--- config.mk ---
export PLATFORM = asap7
export DESIGN_NAME = bcd_serial_adder
export DESIGN_NICKNAME = d
export VERILOG_FILES = /design/src/rtl/bcd_pkg.sv /design/src/rtl/bcd_digit_correct.sv /design/src/rtl/bcd_serial_adder.sv
export SDC_FILE = /design/constraint.sdc
export NUM_CORES = 1
export LEC_CHECK = 0
export BUFFER_PORTS_ARGS = -buffer_cell BUFx2_ASAP7_75t_R
export CAP_MARGIN = 25
export CORE_UTILIZATION = 53
export CORNER = WC
export CTS_BUF_LIST = BUFx8_ASAP7_75t_R
export DETAILED_ROUTE_END_ITERATION = 12
export GPL_TIMING_DRIVEN = 0
export PLACE_DENSITY = 0.79
export SYNTH_ARGS = -nofsm -noshare
export SYNTH_HDL_FRONTEND = slang
export SYNTH_SLANG_ARGS = --single-unit
--- constraint.sdc ---
# times in ps, capacitances in fF
create_clock -name clk -period 785 [get_ports clk]
set_input_delay 157 -clock clk [delete_from_list [all_inputs] [get_ports clk]]
set_output_delay 157 -clock clk [all_outputs]
set_load 5 [all_outputs]
--- src/rtl/bcd_pkg.sv ---
// -----------------------------------------------------------------------------
// bcd_pkg
// Shared definitions for the serial BCD adder: controller state encoding and
// the decimal constants used by the digit-correction logic.
// No ports (package).
// -----------------------------------------------------------------------------
package bcd_pkg;

   // Controller states. Kept as plain sized constants so the encoding is fixed
   // and can be compared directly against the exported debug state.
   typedef logic [1:0] state_t;
   localparam state_t ST_IDLE = 2'd0;
   localparam state_t ST_ADD  = 2'd1;
   localparam state_t ST_DONE = 2'd2;

   // Largest legal decimal digit, and the adjustment that pushes a binary
   // digit sum above 9 into the next nibble.
   localparam logic [4:0] BCD_MAX = 5'd9;
   localparam logic [4:0] BCD_ADJ = 5'd6;

endpackage

--- src/rtl/bcd_digit_correct.sv ---
// -----------------------------------------------------------------------------
// bcd_digit_correct
// Combinational decimal correction of one binary digit sum.
// Ports:
//   raw   in  [4:0]  binary sum A[i] + B[i] + carry (0..19 for valid digits)
//   digit out [3:0]  corrected decimal digit
//   carry out        decimal carry into the next digit
// -----------------------------------------------------------------------------
module bcd_digit_correct
   import bcd_pkg::*;
(
   input  logic [4:0] raw,
   output logic [3:0] digit,
   output logic       carry
);

   logic [4:0] corr;

   // Adding 6 skips the six unused codes A..F, so the decimal carry lands in
   // bit 4. With invalid input digits the sum may wrap; that result is
   // meaningless anyway and err flags it.
   always_comb begin
      corr = raw;
      if (raw > BCD_MAX) begin
         corr = raw + BCD_ADJ;
      end
   end

   assign digit = corr[3:0];
   assign carry = corr[4];

endmodule

--- src/rtl/bcd_serial_adder.sv ---
// -----------------------------------------------------------------------------
// bcd_serial_adder
// Adds two packed BCD operands one digit per clock, least-significant first,
// using a single shared digit-correction unit.
// Timeline (start sampled at edge 0): edges 1..NDIG each resolve one digit,
// the state enters DONE at edge NDIG, done is raised at edge NDIG+1 and the
// controller returns to IDLE at edge NDIG+2.
// Handshake: start is a request sampled only in IDLE; requests seen while busy
// are dropped, not queued. done is a one-cycle pulse; sum/cout/err are valid
// from done and held until the next accepted start.
// Ports:
//   clk        in   rising-edge clock
//   rst_n      in   asynchronous active-low reset
//   start      in   begin a new addition (IDLE only)
//   a, b       in   [4*NDIG-1:0] packed BCD operands, digit 0 in [3:0]
//   cin        in   decimal carry into digit 0
//   busy       out  high in ADD and DONE
//   done       out  one-cycle result-valid pulse
//   sum        out  [4*NDIG-1:0] packed BCD result
//   cout       out  decimal carry out of the top digit
//   err        out  an operand digit latched at start was above 9
//   dbg_state  out  [1:0] controller state, for observation only
// -----------------------------------------------------------------------------
module bcd_serial_adder
   import bcd_pkg::*;
#(
   parameter int NDIG = 4
) (
   input  logic                clk,
   input  logic                rst_n,
   input  logic                start,
   input  logic [4*NDIG-1:0]   a,
   input  logic [4*NDIG-1:0]   b,
   input  logic                cin,
   output logic                busy,
   output logic                done,
   output logic [4*NDIG-1:0]   sum,
   output logic                cout,
   output logic                err,
   output logic [1:0]          dbg_state
);

   localparam int W  = 4 * NDIG;
   localparam int IW = (NDIG > 1) ? $clog2(NDIG) : 1;
   localparam logic [IW-1:0] IDX_LAST = IW'(NDIG - 1);

   state_t          state;
   logic [W-1:0]    op_a;
   logic [W-1:0]    op_b;
   logic [IW-1:0]   idx;
   logic            carry;

   logic [3:0]      a_dig;
   logic [3:0]      b_dig;
   logic [4:0]      raw;
   logic [3:0]      dig;
   logic            cy;
   logic            bad;

   // Select the digit pair for the current index from the latched operands.
   always_comb begin
      a_dig = '0;
      b_dig = '0;
      for (int i = 0; i < NDIG; i++) begin
         if (idx == IW'(i)) begin
            a_dig = op_a[i*4 +: 4];
            b_dig = op_b[i*4 +: 4];
         end
      end
   end

   assign raw = {1'b0, a_dig} + {1'b0, b_dig} + {4'b0000, carry};

   bcd_digit_correct u_correct (
      .raw   (raw),
      .digit (dig),
      .carry (cy)
   );

   // Invalid-digit scan of the live inputs; only captured on an accepted start.
   always_comb begin
      bad = 1'b0;
      for (int i = 0; i < NDIG; i++) begin
         if (({1'b0, a[i*4 +: 4]} > BCD_MAX) || ({1'b0, b[i*4 +: 4]} > BCD_MAX)) begin
            bad = 1'b1;
         end
      end
   end

   always_ff @(posedge clk or negedge rst_n) begin
      if (!rst_n) begin
         state <= ST_IDLE;
         op_a  <= '0;
         op_b  <= '0;
         idx   <= '0;
         carry <= 1'b0;
         sum   <= '0;
         cout  <= 1'b0;
         err   <= 1'b0;
         done  <= 1'b0;
      end else begin
         case (state)
            ST_IDLE: begin
               if (start) begin
                  op_a  <= a;
                  op_b  <= b;
                  carry <= cin;
                  idx   <= '0;
                  sum   <= '0;
                  cout  <= 1'b0;
                  err   <= bad;
                  state <= ST_ADD;
               end
            end
            ST_ADD: begin
               for (int i = 0; i < NDIG; i++) begin
                  if (idx == IW'(i)) begin
                     sum[i*4 +: 4] <= dig;
                  end
               end
               carry <= cy;
               if (idx == IDX_LAST) begin
                  cout  <= cy;
                  state <= ST_DONE;
               end else begin
                  idx <= idx + IW'(1);
               end
            end
            ST_DONE: begin
               // DONE spans two cycles: the result settles in the first, the
               // done pulse is raised for the second, then back to IDLE.
               if (!done) begin
                  done <= 1'b1;
               end else begin
                  done  <= 1'b0;
                  state <= ST_IDLE;
               end
            end
            default: begin
               state <= ST_IDLE;
            end
         endcase
      end
   end

   assign busy      = (state == ST_ADD) || (state == ST_DONE);
   assign dbg_state = state;

endmodule

==> results_dict.tcl, run 1 <==
set metrics [dict create \
    ys_types 29 \
    synth_warnings 1 \
    rsz0062_at_grt "false" \
    setup_slack_ps 29.2 \
    antenna_left 0 \
    totalWireLength_um 938 \
    grt_pass1_vias 3349 \
    wl_per_cell_um 1.75 \
    via_per_inst 6.55 \
    grt_start_max_net_pins 32 \
    dieArea_um2 131 \
    grt_pass1_wl_um 1530 \
    seq_area_frac_synth 0.450 \
    avgSynthCellArea_um2 0.138 \
    setup_tns_ps 0 \
    clk_latency_ps 71 \
    clk_path_buf_depth 2 \
    path_clk_slew_ps 29 \
    syn_area_um2 47.2 \
    wl_m4_um 94 \
    path_max_fanout 10 \
    initial_core_util 0.547 \
    ys_seq_elements 56 \
    htree_num_levels 2 \
    first_iter_violations 167 \
    max_freq_ghz 1.32 \
    root_buffer "BUFx8" \
    final_util 0.673 \
    cts_resized 0 \
    cp_data_required_time_ps 827 \
    critical_path_class "flip-flop to flip-flop" \
    min_period_ps 756 \
    vias 3511 \
    grt-ovfl-total 0 \
    die_y_um 11.4 \
    rows 34 \
    hold_buffers 0 \
    period_share 0.963 \
    hold_violations 0 \
    m3_wirelength_um 482 \
    die_x_um 11.4 \
    final_common_cell "BUFx2" \
    hp-class "flip-flop to flip-flop" \
    crit_path_end_kind "flip-flop" \
    place_ws_ps -132 \
    hpwlAfterDp_um 741 \
    synthCells 341 \
    drc 0 \
    startpoint_type "flip-flop" \
    status "completed" \
    yosys-top-cells-area "DFFASRHQNx1, AO21x1, OA21x2" \
    tritoncts "done" \
    syn2layout_area_growth_pct 23.1 \
    drive_gt1_frac 0.357 \
    topRoutingLayerUsed "M5" \
    fin_skew_ps 4.72 \
    finalSetupViolations 0 \
    worstMarginPinSlew_ps 141 \
    num_antenna_cells 0 \
    port_buffers 57 \
    ios 58 \
    gp_congestion 0.540 \
    core_um2 86.3 \
    synthDominantCellAreaShare 0.450 \
    final_cell_mix "BUFx2, DFFASRHQNx1, TIEHIx1, AO21x1, INVx1" \
    cap_violations 0 \
    grt_usage 0.0889 \
    maxSlewViolCount 0 \
    layout.nets 506 \
    cts_buffers 5 \
    post-synth-top-area-cell "DFFASRHQNx1" \
    drt-m2-wl_um 323 \
    relSlewSlack 0.560 \
    cp.arrival_ps 798 \
    clock-sinks 56 \
    dr.pass1.iters 4 \
]
## synth_stat cells
| cell type | instances |
|---|---|
| OA22x2 | 1 |
| DFFASRHQNx1 | 56 |
| OA21x2 | 25 |
| AND3x2 | 1 |
| XNOR2x2 | 1 |
| OR3x1 | 15 |
| MAJx2 | 1 |
| AO21x1 | 43 |
| NAND2x1 | 24 |
| AOI211x1 | 2 |
| BUFx2 | 18 |
| OA211x2 | 12 |
| AND4x1 | 10 |
| AND3x1 | 11 |
| TIEHIx1 | 1 |
| OR4x1 | 3 |
| OR2x2 | 2 |
| OAI21x1 | 8 |
| AO211x2 | 2 |
| INVx2 | 2 |
| BUFx6f | 2 |
| AO32x1 | 1 |
| FAx1 | 3 |
| AO221x1 | 5 |
| OA31x2 | 4 |
| INVx1 | 41 |
| NOR3x1 | 1 |
| AND2x2 | 24 |
| NOR2x1 | 22 |
## worst paths after layout
check / to / cells after the start / slack, ps / from
max in group asynchronous: op_b[11] / 2 / 585 / rst_n
min in group asynchronous: cout / 1 / 96 / rst_n
worst max register to register: cout / 16 / 29 / idx[1]
worst max-delay path: cout / 16 / 29 / idx[1]
worst min register to register: sum[4] / 1 / 82 / sum[4]
worst min-delay path: sum[4] / 1 / 82 / sum[4]
## stage by stage
stage	instance area, um^2	instances	hold slack (ps)
6_report	58.1	536	82.4
5_1_grt	58.1	536	84.7
4_1_cts	57.9	534	83.0
3_5_place_dp	56.5	522	83.2
3_3_place_gp	56.1	521	83.0
2_1_floorplan	50.0	396	79.1
## worst max-delay path: stages, from the launching register on
cell and delay [ps]:
DFFASRHQNx1 103, BUFx6f 40, BUFx12f 30, BUFx12f 29
OA211x2 48, AO21x1 42, FAx1 37, INVx1 31
MAJx2 46, NAND2x1 16, OA21x2 37, FAx1 75
BUFx3 42, BUFx2 32, AND3x1 43, AND4x1 47
OR3x1 25
## cell type report
cell class | instances | area [um^2]
Tie cell | 56 | 2.45
Clock inverter | 2 | 0.131
Clock buffer | 6 | 1.05
Timing Repair Buffer | 64 | 4.94
Fill cell | 511 | 28.2
Sequential cell | 56 | 21.2
Tap cell | 68 | 1.98
Multi-Input combinational cell | 221 | 22.4
Inverter | 43 | 1.91
Buffer | 20 | 1.98
## registers in the layout (all words and copies together) (netlist names), 2 cells and up
| register | cells |
|---|---|
| op_a | 16 |
| op_b | 16 |
| sum | 16 |
| dbg_state | 2 |
| idx | 2 |
## cell families after synthesis
logic type      Yosys count  synth area share
flops                    56             0.450
fa+ha+maj                 4            0.0158
buf+inv                  63            0.0745
compound gates          103             0.240
xor+xnor                  1           0.00340
other cells               1          0.000927
simple gates            113             0.215
## what timing repair did
item / 4_1_cts / 5_1_grt
pin swaps: 1 / 1
setup buffers: 4 / 2
setup endpoints to repair: 14 / 10
endpoints found under the hold margin: 0 / 0
## layer usage
layer,GRT usage,vias up
M3,0.189,219
M2,0.188,1919
M5,0.0311,0
M1,-,1339
M4,0.0261,34
M7,0,-
M6,0,0
Power of run 1 is left out: the tool's default activity adds up to more than one toggle a clock period on the data nets, which glitch-free logic cannot reach.
==> run 2, diff against run 1 <==
--- a/config.mk
+++ b/config.mk
@@ -5,6 +5,7 @@
 export SDC_FILE = /design/constraint.sdc
 export NUM_CORES = 1
 export LEC_CHECK = 0
+export ABC_AREA = 1
 export BUFFER_PORTS_ARGS = -buffer_cell BUFx2_ASAP7_75t_R
 export CAP_MARGIN = 25
 export CORE_UTILIZATION = 53
==> run 2 against run 1 <==
  * Register-to-register slack gained 12 ps
  * Largest cell class is now flip-flops and latches
  * Synthesized cell count is 2.9% lower
  * Global-route usage decreased by 0.36 points
  * Via count shrank 10%
  * Area after synthesis is 2.1% lower
  * Sequential share of layout area up 1.1 points
  * Clock skew rose by 0.91 ps
  * Fmax increased by 1.6%
  * First-iteration DRC count shrank 54%
  * Critical path depth decreased by 1
  * Critical path type unchanged
  * Cell count shrank 2.6%
==> results_dict.tcl, run 2 <==
set metrics [dict create \
    startpoint_type "flip-flop" \
    path_max_fanout 10 \
    drt-m2-wl_um 315 \
    syn2layout_area_growth_pct 21.9 \
    first_iter_violations 76 \
    r2r_slack_ps 41 \
    synthArstFlopShare 1.00 \
    gp_congestion 0.575 \
    fin_skew_ps 5.62 \
    synthAdderAreaFrac 0.0161 \
    synth_comb_area_leader "compound AO/OA/AOI/OAI gates" \
    die_y_um 11.3 \
    reg.largest.list "op_a: 16 flops, op_b: 16 flops, sum: 16 flops" \
    hold_depth 1 \
    synth_warnings 1 \
    port_buffers 57 \
    grt-ovfl-total 0 \
    hold_end "carry" \
    avgSynthCellArea_um2 0.140 \
    m3_wirelength_um 424 \
    hpwlAfterDp_um 674 \
    rr_endpoint "sum[3]" \
    final_common_cell "BUFx2" \
    tritoncts "done" \
    period_share 0.948 \
    core_um2 85.3 \
    critical_path_class "flip-flop to flip-flop" \
    clk_latency_ps 72 \
    synthMostInstantiatedCell "NOR2x1" \
    hold_buffers 0 \
    drive_gt1_frac 0.253 \
    antenna_left 0 \
    cp.arrival_ps 784 \
    ys_types 31 \
    grt_pass1_wl_um 1390 \
    drc 0 \
    finalSetupViolations 0 \
    ios 58 \
    synthDominantCellAreaShare 0.460 \
    clk_path_buf_depth 2 \
    yosys-top-cells-area "DFFASRHQNx1, NOR2x1, AO21x1" \
    hold_violations 0 \
    wl_per_cell_um 1.61 \
    crit_path_end_kind "flip-flop" \
    totalWireLength_um 842 \
    syn_area_um2 46.2 \
    die_x_um 11.3 \
    root_buffer "BUFx8" \
    synthCells 331 \
    final_cell_mix "BUFx2, NOR2x1, DFFASRHQNx1, TIEHIx1, INVx1" \
    grt_pass1_vias 2967 \
    htree_num_levels 2 \
    wl_m4_um 79 \
    n_fill_cell 478 \
    grt_start_max_net_pins 32 \
    dr.pass1.iters 3 \
    cts_buffers 5 \
    dieArea_um2 128 \
    relSlewSlack 0.604 \
    ys_seq_elements 56 \
    worstMarginPinSlew_ps 127 \
    min_period_ps 744 \
    synth_xor_area_frac 0.00694 \
    crit_start "idx[0]" \
    final_util 0.661 \
    cap_violations 0 \
    rsz0062_at_grt "false" \
    reg2reg_from "idx[0]" \
    synth-simple-area-share 0.180 \
    hp-class "flip-flop to flip-flop" \
    clock-sinks 56 \
    yosys-top-cells-count "NOR2x1, DFFASRHQNx1, INVx1" \
    via_per_inst 6.06 \
    seq_area_frac_synth 0.460 \
    status "completed" \
    synth_compound_area_frac 0.245 \
    cp_data_required_time_ps 825 \
    maxSlewViolCount 0 \
    num_antenna_cells 0 \
    rows 34 \
    min_from "carry" \
    layout.nets 492 \
    grt_usage 0.0853 \
    vias 3161 \
    ff2ff_path_depth 15 \
    post-synth-top-area-cell "DFFASRHQNx1" \
    path_clk_slew_ps 28 \
    initial_core_util 0.542 \
    ys.flop_type "DFFASRHQNx1" \
    max_freq_ghz 1.34 \
]
[run 2: through the flow]
stage / cell area (um^2) / hold WS, ps / setup WS, ps / cells / TNS (ps)
after global placement: 54.7 / 85.0 / -25.0 / 511 / -140
after global routing: 56.3 / 86.9 / 3.77 / 522 / 0
after CTS: 56.3 / 85.1 / 32.1 / 522 / 0
after detailed placement: 55.1 / 83.6 / -33.6 / 512 / -228
after floorplan: 48.6 / 80.2 / 38.3 / 386 / 0
final: 56.3 / 84.6 / 41.0 / 522 / 0
[run 2: cell families (layout without fill, tap and decap cells)]
family / after synthesis / after routing
adders and majority gates: 4 / 4
xor gates and xnor gates: 2 / 2
buffers and inverters: 73 / 141
DFF: 56 / 56
and+or+nand+nor: 89 / 89
AOI/OAI and AO/OA: 106 / 106
other: 1 / 56
[run 2: area by class of cell]
| type | instances | area, um^2 | share of cell area |
|---|---|---|---|
| sequential | 56 | 21.2 | 0.377 |
| multi-input combinational | 201 | 20.7 | 0.368 |
| timing repair buffer | 60 | 4.64 | 0.0823 |
| tie | 56 | 2.45 | 0.0435 |
| inverter | 53 | 2.43 | 0.0432 |
| tap | 68 | 1.98 | 0.0352 |
| buffer | 20 | 1.79 | 0.0318 |
| clock buffer | 5 | 0.875 | 0.0155 |
| clock inverter | 3 | 0.175 | 0.00311 |
[run 2: worst max path at each step]
stage,depth (start not counted),slack (ps),to
floorplan,13,38,sum[11]
global placement,13,-25,sum[11]
detailed placement,13,-34,sum[7]
CTS,13,32,sum[3]
global route,15,4,sum[3]
finish,15,41,sum[3]
[run 2: routing by layer]
metal	vias to the layer above	global-route usage	part of all wire
M1	1242	-	-
M6	0	0	0
M3	166	0.175	0.50
M4	28	0.0286	0.094
M5	0	0.0213	0.026
M2	1725	0.192	0.37
M7	-	0	0
[run 2: worst max-delay path, stage by stage (launching register included)]
cell	delay (ps)
DFFASRHQNx1	100
BUFx12f	39
INVx5	17
NAND2x2	24
BUFx6f	38
NOR2x1	18
OR4x1	66
FAx1	35
INVx1	37
MAJx2	52
OAI21x1	24
FAx1	88
INVx1	38
AOI21x1	32
OR3x1	74
AOI21x1	25
[run 2: repair_timing]
action                     4_1_cts  5_1_grt
resized for setup                0        1
hold endpoints to repair         0        0
setup buffers                    2        0
pin swaps                        2        1
setup endpoints to repair       14        4
Power of run 2 is left out for the same reason.
==> run 3, diff against run 2 <==
--- a/config.mk
+++ b/config.mk
@@ -16,4 +16,6 @@
 export PLACE_DENSITY = 0.79
 export SYNTH_ARGS = -nofsm -noshare
 export SYNTH_HDL_FRONTEND = slang
+export SYNTH_HIERARCHICAL = 1
+export SYNTH_MINIMUM_KEEP_SIZE = 0
 export SYNTH_SLANG_ARGS = --single-unit
==> run 3 against run 2 <==
  * Die area rose by 0.16%
  * Synthesized cell count did not move
  * Non-clock buffer count fell by 1
  * Critical path depth did not move
  * Setup slack improved by 13 ps
  * Flip-flop and latch count did not move
  * Via count fell by 1.2%
  * Largest cell class unchanged
  * Highest routed layer unchanged
==> results_dict.tcl, run 3 <==
set metrics [dict create \
    die_y_um 11.3 \
    min_period_ps 731 \
    synthCells 331 \
    core_um2 85.3 \
    synthArstFlopShare 1.00 \
    synth_comb_area_leader "compound AO/OA/AOI/OAI gates" \
    reg2reg_from "idx[1]" \
    layout.nets 492 \
    synth_warnings 33 \
    reg.largest.list "op_a: 16 flops, op_b: 16 flops, sum: 16 flops" \
    multi_input_area_um2 20.5 \
    cap_violations 0 \
    syn_area_um2 46.3 \
    synthAdderAreaFrac 0.0132 \
    final_util 0.662 \
    final-seq-area_um2 21.2 \
    hold_violations 0 \
    slowest_delay_ps 101 \
    totalWireLength_um 814 \
    grt_pass1_vias 3002 \
    grt-ovfl-total 0 \
    ff2ff_path_depth 15 \
    yosys-top-cells-count "NOR2x1, AO21x1, DFFASRHQNx1" \
    m3_wirelength_um 405 \
    antenna_left 0 \
    drc 0 \
    crit_chain "BUFx12f -> INVx5 -> NAND2x2 -> NOR2x1 -> OR4x1 -> FAx1 -> OA21x2 -> OAI21x1 -> FAx1 -> INVx1 -> OAI21x1 -> XOR2x1 -> AND3x1 -> AO21x1 -> OA21x2" \
    path_max_fanout 9 \
    n_fill_cell 496 \
    clk_latency_ps 71 \
    clk_path_buf_depth 2 \
    grt_pass1_wl_um 1360 \
    hpwlAfterDp_um 654 \
    synthDominantCellAreaShare 0.459 \
    setup_tns_ps 0 \
    hold_end "err" \
    avgSynthCellArea_um2 0.140 \
    cts_resized 0 \
    synth_xor_area_frac 0.00725 \
    grt_start_max_net_pins 30 \
    hold_buffers 0 \
    hp-class "flip-flop to flip-flop" \
    period_share 0.931 \
    max_freq_ghz 1.37 \
    dr.pass1.iters 4 \
    fin_skew_ps 4.82 \
    maxSlewViolCount 0 \
    vias 3124 \
    startpoint_type "flip-flop" \
    finalSetupViolations 0 \
    rows 34 \
    via_per_inst 5.98 \
    wl_m4_um 76 \
    yosys-top-cells-area "DFFASRHQNx1, NOR2x1, AO21x1" \
    rr_endpoint "carry" \
    final_cell_mix "NOR2x1, BUFx2, AO21x1, DFFASRHQNx1, TIEHIx1" \
    postCtsSetupRepairBufs 0 \
    ys_types 31 \
    status "completed" \
    gp_congestion 0.526 \
    port_buffers 57 \
    r2r_slack_ps 54 \
    ios 58 \
    dieArea_um2 129 \
    min_from "err" \
    cp_data_required_time_ps 827 \
    cp.arrival_ps 772 \
    critical_path_class "flip-flop to flip-flop" \
    synth_compound_area_frac 0.226 \
    synth-simple-area-share 0.197 \
    htree_num_levels 2 \
    ys_seq_elements 56 \
    drive_gt1_frac 0.267 \
    first_iter_violations 64 \
    initial_core_util 0.543 \
    drt-m2-wl_um 307 \
    path_clk_slew_ps 30 \
    cts_buffers 5 \
    wl_per_cell_um 1.56 \
    cpMaxStageDelayCell "DFFASRHQNx1" \
    root_buffer "BUFx8" \
    crit_path_end_kind "flip-flop" \
    seq_area_frac_synth 0.459 \
    synthMostInstantiatedCell "NOR2x1" \
    die_x_um 11.3 \
    post-synth-top-area-cell "DFFASRHQNx1" \
    worstMarginPinSlew_ps 142 \
    grt_usage 0.0828 \
    relSlewSlack 0.555 \
    hold_depth 1 \
    num_antenna_cells 0 \
    clock-sinks 56 \
    final_common_cell "NOR2x1" \
    rsz0062_at_grt "false" \
    tritoncts "done" \
    ys.flop_type "DFFASRHQNx1" \
    syn2layout_area_growth_pct 21.9 \
]
-- run 3: cell type report --
| class | instances | share of cell area |
|---|---|---|
| Buffer | 19 | 0.0393 |
| Clock buffer | 5 | 0.0155 |
| Clock inverter | 3 | 0.00310 |
| Inverter | 47 | 0.0403 |
| Multi-Input combinational cell | 208 | 0.364 |
| Sequential cell | 56 | 0.376 |
| Tap cell | 68 | 0.0351 |
| Tie cell | 56 | 0.0434 |
| Timing Repair Buffer | 60 | 0.0835 |
-- run 3: cell families (layout without fill, tap and decap cells) --
kind of cell,count (synthesis),in the layout
compound gates,103,103
simple gates,100,100
buf+inv,66,134
fa+ha+maj,3,3
xor+xnor,2,2
other cells,1,56
flops,56,56
-- run 3: how the worst max path moves through the flow --
stage	startpoint	end	slack, ps	cells past startpoint
floorplan	idx[0]	carry	78	13
global placement	idx[0]	sum[14]	32	14
detailed placement	idx[0]	carry	25	14
CTS	idx[0]	carry	18	14
global route	idx[1]	sum[14]	22	15
finish	idx[1]	carry	54	15
-- run 3: through the flow --
step                hold slack, ps  area (um^2)  setup slack [ps]  instances
global route                  88.4         56.4              22.2        522
CTS                           84.2         56.2              18.5        520
finish                        85.1         56.4              54.3        522
detailed placement            84.3         55.2              24.8        512
global placement              83.4         54.8              31.7        511
floorplan                     79.6         48.7              78.3        386
-- run 3: per-layer routing --
| layer | part of all wire | track usage | vias up |
|---|---|---|---|
| M1 | - | - | 1233 |
| M2 | 0.38 | 0.182 | 1702 |
| M3 | 0.50 | 0.173 | 161 |
| M4 | 0.093 | 0.0305 | 28 |
| M5 | 0.028 | 0.0193 | 0 |
| M6 | 0 | 0 | 0 |
| M7 | 0 | 0 | - |
-- run 3: critical path, delay by kind of cell (launching register included) --
family	cells	cell delay [ps]
and+or+nand+nor	4	182
adders and majority gates	2	114
AOI/OAI and AO/OA	5	159
buffers and inverters	3	100
xor gates and xnor gates	1	44
DFF	1	101
Power of run 3 is left out for the same reason.
